### src/rtl/priority_pkg.sv
// Shared types for the priority interrupt encoder.
// State encodings and the default channel count.
package priority_pkg;

   localparam int N_CH_DEF = 8;

   typedef enum logic {
      IDLE  = 1'b0,
      GRANT = 1'b1
   } state_t;

endpackage

### src/rtl/encoder_pri_find.sv
// Combinational highest-set-bit search.
// Returns the index of the top set bit and whether any bit is set.
import priority_pkg::*;

module encoder_pri_find #(
   parameter  int N_CH = N_CH_DEF,
   localparam int W    = $clog2(N_CH)
) (
   input  logic [N_CH-1:0] req,
   output logic [W-1:0]    idx,
   output logic            found
);

   always_comb begin
      idx   = '0;
      found = 1'b0;
      for (int i = 0; i < N_CH; i++) begin
         if (req[i]) begin
            idx   = W'(i);
            found = 1'b1;
         end
      end
   end

endmodule

### src/rtl/priority_irq_encoder.sv
// Edge-captured, acknowledged interrupt priority encoder.
// Define ROTATE_PRI_EN for round-robin priority; otherwise fixed.
import priority_pkg::*;

module priority_irq_encoder #(
   parameter  int N_CH = N_CH_DEF,
   localparam int W    = $clog2(N_CH)
) (
   input  logic            iClk,
   input  logic            iRst,
   input  logic            iEI,
   input  logic [N_CH-1:0] iData,
   input  logic            iAck,
   output logic [W-1:0]    oData,
   output logic            oValid,
   output logic            oEO
);

   state_t          state;
   logic [N_CH-1:0] prev;
   logic [N_CH-1:0] pending;
   logic [N_CH-1:0] pendNext;
   logic [N_CH-1:0] events;
   logic [N_CH-1:0] clrMask;
   logic [N_CH-1:0] rotVec;
   logic [W-1:0]    grantIdx;
   logic [W-1:0]    top;
   logic [W-1:0]    findIdx;
   logic [W-1:0]    winner;
   logic            found;
   logic            ackNow;

   assign ackNow = (state == GRANT) && iAck;
   assign events = prev & ~iData;

   // Set is applied after clear so a same-cycle re-edge keeps the bit.
   always_comb begin
      clrMask = '0;
      clrMask[grantIdx] = ackNow;
      pendNext = (pending & ~clrMask) | events;
   end

   // Rotate so channel 'top' lands in the MSB, search, rotate back.
   always_comb begin
      logic [W-1:0] k;
      rotVec = '0;
      for (int j = 0; j < N_CH; j++) begin
         k = W'(j) + top + W'(1);
         rotVec[j] = pending[k];
      end
   end

   encoder_pri_find #(.N_CH(N_CH)) uFind (
      .req   (rotVec),
      .idx   (findIdx),
      .found (found)
   );

   assign winner = findIdx + top + W'(1);

`ifdef ROTATE_PRI_EN
   always_ff @(posedge iClk) begin
      if (iRst) begin
         top <= '1;
      end else if (ackNow) begin
         top <= grantIdx - W'(1);
      end
   end
`else
   assign top = '1;
`endif

   always_ff @(posedge iClk) begin
      if (iRst) begin
         state    <= IDLE;
         prev     <= '1;
         pending  <= '0;
         grantIdx <= '0;
         oData    <= '1;
         oValid   <= 1'b0;
         oEO      <= 1'b0;
      end else begin
         prev    <= iData;
         pending <= pendNext;
         oEO     <= |pendNext;
         unique case (state)
            IDLE: begin
               if (!iEI && found) begin
                  grantIdx <= winner;
                  oData    <= ~winner;
                  oValid   <= 1'b1;
                  state    <= GRANT;
               end else begin
                  oData  <= '1;
                  oValid <= 1'b0;
               end
            end
            GRANT: begin
               if (iAck) begin
                  oData  <= '1;
                  oValid <= 1'b0;
                  state  <= IDLE;
               end
            end
            default: state <= IDLE;
         endcase
      end
   end

endmodule

### config.mk
export PLATFORM = asap7
export DESIGN_NAME = priority_irq_encoder
export DESIGN_NICKNAME = d
export VERILOG_FILES = /design/src/rtl/priority_pkg.sv /design/src/rtl/encoder_pri_find.sv /design/src/rtl/priority_irq_encoder.sv
export SDC_FILE = /design/constraint.sdc
export NUM_CORES = 1
export LEC_CHECK = 0
export BUFFER_PORTS_ARGS = -buffer_cell BUFx2_ASAP7_75t_R
export CAP_MARGIN = 20
export CELL_PAD_IN_SITES_DETAIL_PLACEMENT = 0
export CELL_PAD_IN_SITES_GLOBAL_PLACEMENT = 1
export CORE_ASPECT_RATIO = 0.7
export CORE_MARGIN = 1.5
export CORE_UTILIZATION = 48
export CORNER = TC
export DETAILED_ROUTE_END_ITERATION = 6
export GPL_TIMING_DRIVEN = 0
export MAX_ROUTING_LAYER = M5
export PLACE_DENSITY_LB_ADDON = 0.1
export REMOVE_ABC_BUFFERS = 1
export SYNTH_ARGS = -nofsm -noshare
export SYNTH_HDL_FRONTEND = slang
export SYNTH_SLANG_ARGS = --single-unit
export TNS_END_PERCENT = 50
### constraint.sdc
# times in ps, capacitances in fF
create_clock -name iClk -period 535 [get_ports iClk]
set_clock_uncertainty 15 [all_clocks]
set_input_delay 80.25 -clock iClk [delete_from_list [all_inputs] [get_ports iClk]]
set_output_delay 80.25 -clock iClk [all_outputs]
set_load 3 [all_outputs]
==> results of run 1 <==
## metal layers
| metal | up-vias | global-route usage (%) | routed length, um |
|---|---|---|---|
| M1 | 399 | - | - |
| M2 | 466 | 10.3 | 112 |
| M3 | 49 | 7.53 | 98 |
| M4 | 13 | 2.10 | 20 |
| M5 | 0 | 1.62 | 13 |
| M6 | 0 | - | 0 |
| M7 | - | - | 0 |
## worst max-delay path, cell delays in order, from the launching register on
cell	delay (ps)
DFFHQNx1	63
INVx1	13
BUFx2	24
## cell families after synthesis
group | share of synthesized area, %
AO/OA/AOI/OAI | 18.3
AND/OR/NAND/NOR | 26.9
buffers and inverters | 5.79
flip-flops | 49.1
## sequential cells by signal, indices dropped and copies added (netlist names)
register  cells
prev          8
oEO           1
pending       8
oValid        1
grantIdx      3
state         1
oData         3
## worst paths after layout
kind / cells past startpoint / to / startpoint
setup / recovery: 2 / oData[1] / oData[1]$_SDFFE_PP1P_
hold reg to reg: 2 / pending[6]$_SDFF_PP0_ / prev[6]$_SDFF_PP1_
hold / removal: 2 / prev[6]$_SDFF_PP1_ / iData[6]
setup reg to reg: 5 / grantIdx[0]$_SDFFE_PP0P_ / state$_SDFF_PP0_
## Yosys cell counts
cell type	number	area share [%]
AND3x1	1	0.59
OR3x1	3	1.8
INVx2	3	1.2
OA22x2	8	7.9
AO21x2	2	1.4
BUFx2	2	0.98
NOR2x1	11	6.5
INVx1	9	2.6
AOI21x1	5	3.9
DFFHQNx1	25	49
NAND2x1	6	3.5
AND5x1	4	3.1
OR2x2	10	5.9
AND4x1	8	5.5
BUFx6f	1	0.98
OA21x2	4	2.7
AO21x1	4	2.4
## per-stage QoR
stage | setup WS (ps) | total power [mW] | hold WS [ps]
after floorplan | 319 | 0.0776 | 46.4
after global placement | 284 | 0.0826 | 46.9
after detailed placement | 285 | 0.0829 | 47.9
after CTS | 290 | 0.111 | 30.8
after global routing | 284 | 0.114 | 28.6
final | 290 | 0.110 | 31.9
## power groups by stage
stage	Clock (mW)	Sequential, mW	Combinational [mW]
floorplan	0	0.0640	0.0135
finish	0.0298	0.0623	0.0182
global route	0.0320	0.0625	0.0191
detailed placement	0	0.0646	0.0183
global placement	0	0.0645	0.0181
CTS	0.0305	0.0623	0.0183
## final cells by class
type | instances | share of cell area, %
clock buffer | 4 | 2.47
inverter | 12 | 3.33
timing repair buffer | 16 | 6.83
sequential | 25 | 42.7
multi-input combinational | 66 | 39.2
tap | 32 | 5.46
==> metrics.txt, run 1 <==
status=finished clean; DRC=0; Detailed Routing Iterations Pass 1=2; Synth warnings=1; Final Non-Filler Cells=155; global-route wire length before repair=400 um; vias in the first global route=904; H-Tree Level Count=1; Syn Std Cell Area=14.9 um2; clk slew on worst S/H paths=42 ps; Die Span Y=7.65 um; WL per Instance=1.57 um; Worst Path Arrival=149 ps; VDD IR max=1.41 mV; post-route cell area=17.1 um2; TritonCTS clock tree=done; Initial Utilization=52.2%; Cell Int Power=0.0814 mW; Placer Congestion=0.501; Nets=136; initial DRC count=10; Final TNS setup=0 ps; Net Sw Frac=26.2%; grt total ovfl=0; CTS hold repair buffers=0; Comb power frac=16.5%; Post-DP HPWL=200 um; FP Rows=16; multi-input logic area=6.71 um2; Final Max Slew Viols=0; Peak Freq=4090 MHz; I/O pin total=17; Post-CTS Setup Bufs=0; power per cell area=6450 mW/mm2; placed cell count=151; maxcap violations=0; syn avg cell area=0.140 um2; clock power share=27.0%; final core utilization=60.0%; Leak Pwr=13.0 nW; clock root buffer=BUFx2; I/O Buffers=16; Syn Inst Count=106; kind of critical path=flop to primary output; # diodes=0; Final Setup Violations=0; P_sw=0.0289 mW; Slew headroom=65.5%; crit path capture type=primary output; maximum buffer depth of the clock tree=2; CTS sink count=25; Vias/cell=5.98; part of the cycle the worst path needs=45.7%; Register Area=7.29 um2; Synth cell types=17; Worst R2R Setup Slack=302 ps; Critical Path RT=440 ps; Routed Antenna Nets=0; Num CTS Buffers=3; Yosys reg bits=25; filler instances=167; sequential power share=56.5%; Layout Area Growth over Synthesis=15.0%; Fin. Hold Viols=0; Core ar.=28.5 um2; Total GRT Usage=5.71%; fin crit period=245 ps; RSZ-0062 raised after global routing=false; Die Width=9.65 um; pin count of the biggest net entering global routing=26; Seq/Total Area, Yosys=49.1%; crit path max fanout=2; Clk Latency, worst-skew pair=50 ps; Min-Delay Path Class=input pin to flop; commonest non-fill, non-tap cell in the layout=DFFHQNx1; commonest non-fill, non-tap cells in the layout=DFFHQNx1 (25), BUFx2 (19), NOR2x1 (11); PostCTS Resize Cnt=0; die area=73.9 um2; detailed-route via count=927; share of cells above drive strength 1=38.2%; worst slew pin tran=110 ps; area post-placement=16.7 um2; Routed WL=244 um; crit start category=flop
(Power assumes the default switching activity.)
==> run 2: changes to the inputs <==
--- a/config.mk
+++ b/config.mk
@@ -11,7 +11,7 @@
 export CELL_PAD_IN_SITES_GLOBAL_PLACEMENT = 1
 export CORE_ASPECT_RATIO = 0.7
 export CORE_MARGIN = 1.5
-export CORE_UTILIZATION = 48
+export CORE_UTILIZATION = 44
 export CORNER = TC
 export DETAILED_ROUTE_END_ITERATION = 6
 export GPL_TIMING_DRIVEN = 0
==> constraint.sdc (replaced) <==
# times in ps, capacitances in fF
create_clock -name iClk -period 260 [get_ports iClk]
set_clock_uncertainty 15 [all_clocks]
set_input_delay 39 -clock iClk [delete_from_list [all_inputs] [get_ports iClk]]
set_output_delay 39 -clock iClk [all_outputs]
set_load 3 [all_outputs]
==> run 2 against run 1 <==
Against the previous run: via count is 3.0% higher; worst setup slack worse by 260 ps; utilization is 4.2 points lower; clock power is 110% higher; total power is 110% higher; die area is 5.9% higher; global-route usage is 0.31 points lower; routed wire length is 0.82% lower; cell area is 3.8% higher; cell count is 6.5% higher; critical path depth is 3 higher; non-clock buffer count is 8 higher; critical endpoint is now oEO$_SDFF_PP0_.
==> metrics.txt, run 2 (synthesis gave the netlist of run 1 again) <==
status=finished clean; Placer Congestion=0.511 (+2.1%); Peak Freq=4280 MHz; pin count of the biggest net entering global routing=26 (unchanged); Total GRT Usage=5.40% (-0.31 points); die area=78.2 um2 (+5.9%); # diodes=0 (unchanged); crit path capture type=flop; Worst R2R Start=grantIdx[0]$_SDFFE_PP0P_; vias in the first global route=932 (+3.1%); min-delay src=iData[6]; Min-Delay Path Class=input pin to flop; CTS sink count=25 (unchanged); Fin. Hold Viols=0 (unchanged); detailed-route via count=955 (+3.0%); RSZ-0062 raised after global routing=false; Max stage delay on crit path=75 ps (+12 ps); RR Endpoint=oEO$_SDFF_PP0_; Post-CTS Setup Bufs=0 (unchanged); Core ar.=31.7 um2 (+11%); share of cells above drive strength 1=42.0% (+3.8 points); worst slew pin tran=111 ps (+0.918 ps); commonest non-fill, non-tap cell in the layout=BUFx2; maximum buffer depth of the clock tree=2 (unchanged); end of the worst hold path=prev[6]$_SDFF_PP1_; Leak Pwr=13.5 nW (+4.2%); Net Sw Frac=26.2% (about the same); clock root buffer=BUFx2; Layout Area Growth over Synthesis=19.3%; P_sw=0.0599 mW (+110%); initial DRC count=2 (-8); fin crit period=234 ps; clk slew on worst S/H paths=42 ps (about the same); WL per Instance=1.47 um (-6.8%); WL M4=14 um (-30%); Routed WL=242 um (-0.82%); VDD IR max=3.18 mV (+130%); WL M3=95 um (-3.1%); wl on M2=119 um (+6.3%); Initial Utilization=46.8% (-5.4 points); Final Setup Violations=0 (unchanged); Post-DP HPWL=192 um (-4.0%); Vias/cell=5.79 (-3.2%); grt total ovfl=0 (unchanged); I/O pin total=17 (unchanged); Final Max Slew Viols=0 (unchanged); Slew headroom=65.2% (-0.29 points); sequential power share=55.9% (-0.6 points); Final TNS setup=0 ps (unchanged); FP Rows=17 (+1); clock power share=26.9% (about the same); part of the cycle the worst path needs=89.9%; global-route wire length before repair=402 um (+0.50%); Cell Int Power=0.169 mW (+110%); CP cell instances=INVx2, AND5x1, OA22x2, AND4x1, AOI21x1; Routed Antenna Nets=0 (unchanged); DRC=0 (unchanged); biggest regs=pending x8, prev x8; kind of critical path=flop to flop; Worst R2R Setup Slack=26 ps (-276 ps); Die Span Y=7.86 um (+2.7%); Die Width=9.95 um (+3.1%); crit path max fanout=5 (+3); TritonCTS clock tree=done; commonest non-fill, non-tap cells in the layout=BUFx2 (27), DFFHQNx1 (25), NOR2x1 (11); Critical Path RT=293 ps (-147 ps); I/O Buffers=16 (unchanged); power per cell area=12900 mW/mm2 (+100%); Num CTS Buffers=3 (unchanged); H-Tree Level Count=1 (unchanged); Hold Worst Slack=7.22 ps (-24.6 ps); crit start category=flop; R2R depth=5 (unchanged); Detailed Routing Iterations Pass 1=2 (unchanged); Clk Latency, worst-skew pair=50 ps (about the same); Worst Path Arrival=267 ps (+117 ps); Worst path slowest cell=DFFHQNx1; maxcap violations=0 (unchanged); Nets=144 (+5.9%); Comb power frac=17.2% (+0.7 points); WHS Path Cells=3 (+1)
==> run 2: through the flow <==
step	util (%)	power [mW]	instance area [um2]	std cells	setup slack (ps)
6_report	55.9	0.229	17.7	165	26.2
5_1_grt	55.9	0.236	17.7	165	20.4
4_1_cts	55.9	0.230	17.7	165	27.4
3_5_place_dp	52.7	0.170	16.7	153	32.9
3_3_place_gp	52.7	0.170	16.7	153	32.8
2_1_floorplan	-	0.160	14.6	103	43.6
==> run 2: metal layers <==
metal | share of wire [%] | GRT usage (%)
M4 | 5.8 | 1.81
M2 | 49 | 9.87
M5 | 5.0 | 1.86
M7 | 0 | -
M3 | 39 | 6.81
M6 | 0 | -
==> run 2: layout make-up <==
class                   count  area, um2
flip-flops and latches     25       7.29
fillers                   170       14.0
repair buffers             24       1.75
inverters                  12      0.569
clock buffers               4      0.423
well taps                  34      0.991
multi-input cells          66       6.71
==> run 2: worst max-delay path by stage <==
stage | slack [ps] | from | endpoint
after detailed placement | 33 | grantIdx[0]$_SDFFE_PP0P_ | oEO$_SDFF_PP0_
after floorplan | 44 | state$_SDFF_PP0_ | grantIdx[0]$_SDFFE_PP0P_
final | 26 | grantIdx[0]$_SDFFE_PP0P_ | oEO$_SDFF_PP0_
after global placement | 33 | grantIdx[0]$_SDFFE_PP0P_ | oEO$_SDFF_PP0_
after global routing | 20 | state$_SDFF_PP0_ | grantIdx[0]$_SDFFE_PP0P_
after CTS | 27 | state$_SDFF_PP0_ | grantIdx[0]$_SDFFE_PP0P_
==> run 2: critical path, delay by kind of cell (launching register included) <==
| family | cells | cell delay, ps |
|---|---|---|
| and+or+nand+nor | 2 | 79 |
| DFF | 1 | 75 |
| AOI/OAI and AO/OA | 2 | 38 |
| buffers and inverters | 1 | 23 |
==> run 2: power by group through the flow <==
stage                     Combinational [mW]  Clock, mW  Sequential [mW]
after floorplan                       0.0278          0            0.132
after global placement                0.0373          0            0.133
after detailed placement              0.0375          0            0.133
after CTS                             0.0396     0.0629            0.128
after global routing                  0.0412     0.0663            0.129
final                                 0.0394     0.0616            0.128
==> run 2: timing repair <==
item / 4_1_cts / 5_1_grt
resized for setup: 0 / 0
hold endpoints to repair: 16 / 0
hold buffers: 8 / 0
==> run 3: changes to the inputs <==
--- a/config.mk
+++ b/config.mk
@@ -16,7 +16,7 @@
 export DETAILED_ROUTE_END_ITERATION = 6
 export GPL_TIMING_DRIVEN = 0
 export MAX_ROUTING_LAYER = M5
-export PLACE_DENSITY_LB_ADDON = 0.1
+export PLACE_DENSITY = 0.77
 export REMOVE_ABC_BUFFERS = 1
 export SYNTH_ARGS = -nofsm -noshare
 export SYNTH_HDL_FRONTEND = slang
==> run 3 against run 2 <==
Against the previous run: worst setup slack improved by 1.6 ps; maximum frequency rose by 0.70%; total power fell by 5.6%; largest cell class unchanged.
==> metrics.txt, run 3 (synthesis gave the netlist of run 1 again) <==
global-route wire length before repair=417 um (+3.7%); Core ar.=31.7 um2 (unchanged); Num CTS Buffers=3 (unchanged); Critical Path RT=292 ps (about the same); vias in the first global route=902 (-3.2%); # diodes=0 (unchanged); Total GRT Usage=5.62% (+0.22 points); min-delay src=iData[7]; status=finished clean; die area=78.2 um2 (unchanged); I/O pin total=17 (unchanged); Die Width=9.95 um (unchanged); worst slew pin tran=112 ps (+0.652 ps); RSZ-0062 raised after global routing=false; Hold Worst Slack=8.61 ps (+1.39 ps); crit path capture type=flop; Worst Path Arrival=264 ps (-3 ps); kind of critical path=flop to flop; share of cells above drive strength 1=42.0% (unchanged); Post-DP HPWL=194 um (+0.99%); final worst-path setup slack=27.8 ps (+1.63 ps); Die Span Y=7.86 um (unchanged); Power Total=0.216 mW (-5.6%); Layout Area Growth over Synthesis=18.4%; initial DRC count=13 (+11); FP Rows=17 (unchanged); WL per Instance=1.51 um (+2.9%); Critical Path Start=grantIdx[0]$_SDFFE_PP0P_; WL M4=16 um (+14%); pin count of the biggest net entering global routing=26 (unchanged); DRC=0 (unchanged); commonest non-fill, non-tap cells in the layout=BUFx2 (28), DFFHQNx1 (25), NOR2x1 (11); Min-Delay Path Class=input pin to flop; Final TNS setup=0 ps (unchanged); VDD IR max=2.31 mV (-27%); power per cell area=12300 mW/mm2 (-4.9%); wl on M2=119 um (unchanged); fin crit period=232 ps (-1.63 ps); Clk Latency, worst-skew pair=49 ps (about the same); area post-placement=16.7 um2 (unchanged); Fin. Hold Viols=0 (unchanged); I/O Buffers=16 (unchanged); Peak Freq=4310 MHz (+0.70%); crit start category=flop; maximum buffer depth of the clock tree=2 (unchanged); Detailed Routing Iterations Pass 1=2 (unchanged); Setup WS pre-CTS=31.7 ps (-1.18 ps); Worst R2R Start=grantIdx[0]$_SDFFE_PP0P_; Nets=144 (unchanged); placed cell count=153 (unchanged); H-Tree Level Count=1 (unchanged); Initial Utilization=46.8% (unchanged); clock root buffer=BUFx2; Slew headroom=65.0% (-0.20 points); Routed Antenna Nets=0 (unchanged); Final Setup Violations=0 (unchanged); post-route cell area=17.6 um2 (-0.74%); part of the cycle the worst path needs=89.3% (-0.63 points); Vias/cell=5.68 (-1.8%); crit path max fanout=5 (unchanged); detailed-route via count=938 (-1.8%); final core utilization=55.5% (-0.41 points); TritonCTS clock tree=done; Final Max Slew Viols=0 (unchanged); Leak Pwr=13.3 nW (-1.8%); Placer Congestion=0.504 (-1.5%); biggest regs=pending x8, prev x8; Final Non-Filler Cells=165 (unchanged); CTS sink count=25 (unchanged); clk slew on worst S/H paths=40 ps (about the same); Routed WL=249 um (+2.9%); Post-CTS Setup Bufs=0 (unchanged); grt total ovfl=0 (unchanged); maxcap violations=0 (unchanged); WL M3=100 um (+5.3%); commonest non-fill, non-tap cell in the layout=BUFx2
-- run 3: cell count changes in the layout (fill, tap and decap cells not counted) --
cell | previous run | this run
BUFx10 | 1 | 0
BUFx2 | 27 | 28
-- run 3: layout make-up --
class,count,area (um2)
Fill cell,177,14.1
Sequential cell,25,7.29
Multi-Input combinational cell,66,6.71
Timing Repair Buffer,24,1.75
Tap cell,34,0.991
Inverter,12,0.569
Clock buffer,4,0.292
-- run 3: metal layers --
| layer | part of all wire (%) | GRT usage, % | up-vias |
|---|---|---|---|
| M7 | 0 | - | - |
| M6 | 0 | - | 0 |
| M5 | 5.2 | 1.36 | 0 |
| M4 | 6.4 | 2.02 | 11 |
| M3 | 40 | 7.14 | 40 |
| M2 | 48 | 10.6 | 472 |
| M1 | - | - | 415 |
-- run 3: path summary, 6_finish.rpt --
path	end	slack, ps	cells past startpoint
worst min register to register	pending[6]$_SDFF_PP0_	46	2
worst min-delay path	prev[7]$_SDFF_PP1_	9	3
worst max-delay path	oEO$_SDFF_PP0_	28	5
worst max register to register	oEO$_SDFF_PP0_	28	5
-- run 3: power by group --
| group | internal (mW) | switching, mW |
|---|---|---|
| Clock | 0.0158 | 0.0328 |
| Sequential | 0.121 | 0.00717 |
| Combinational | 0.0201 | 0.0194 |
| Total | 0.157 | 0.0593 |
-- run 3: worst max-delay path, cell delays in order, from the launching register on --
cell and delay (ps):
DFFHQNx1 75, INVx2 24, AND5x1 43, OA22x2 26, AND4x1 35, AOI21x1 12
-- run 3: timing repair --
action / 4_1_cts / 5_1_grt
hold endpoints to repair: 16 / 0
hold buffers: 8 / 0
resized for setup: 0 / 0
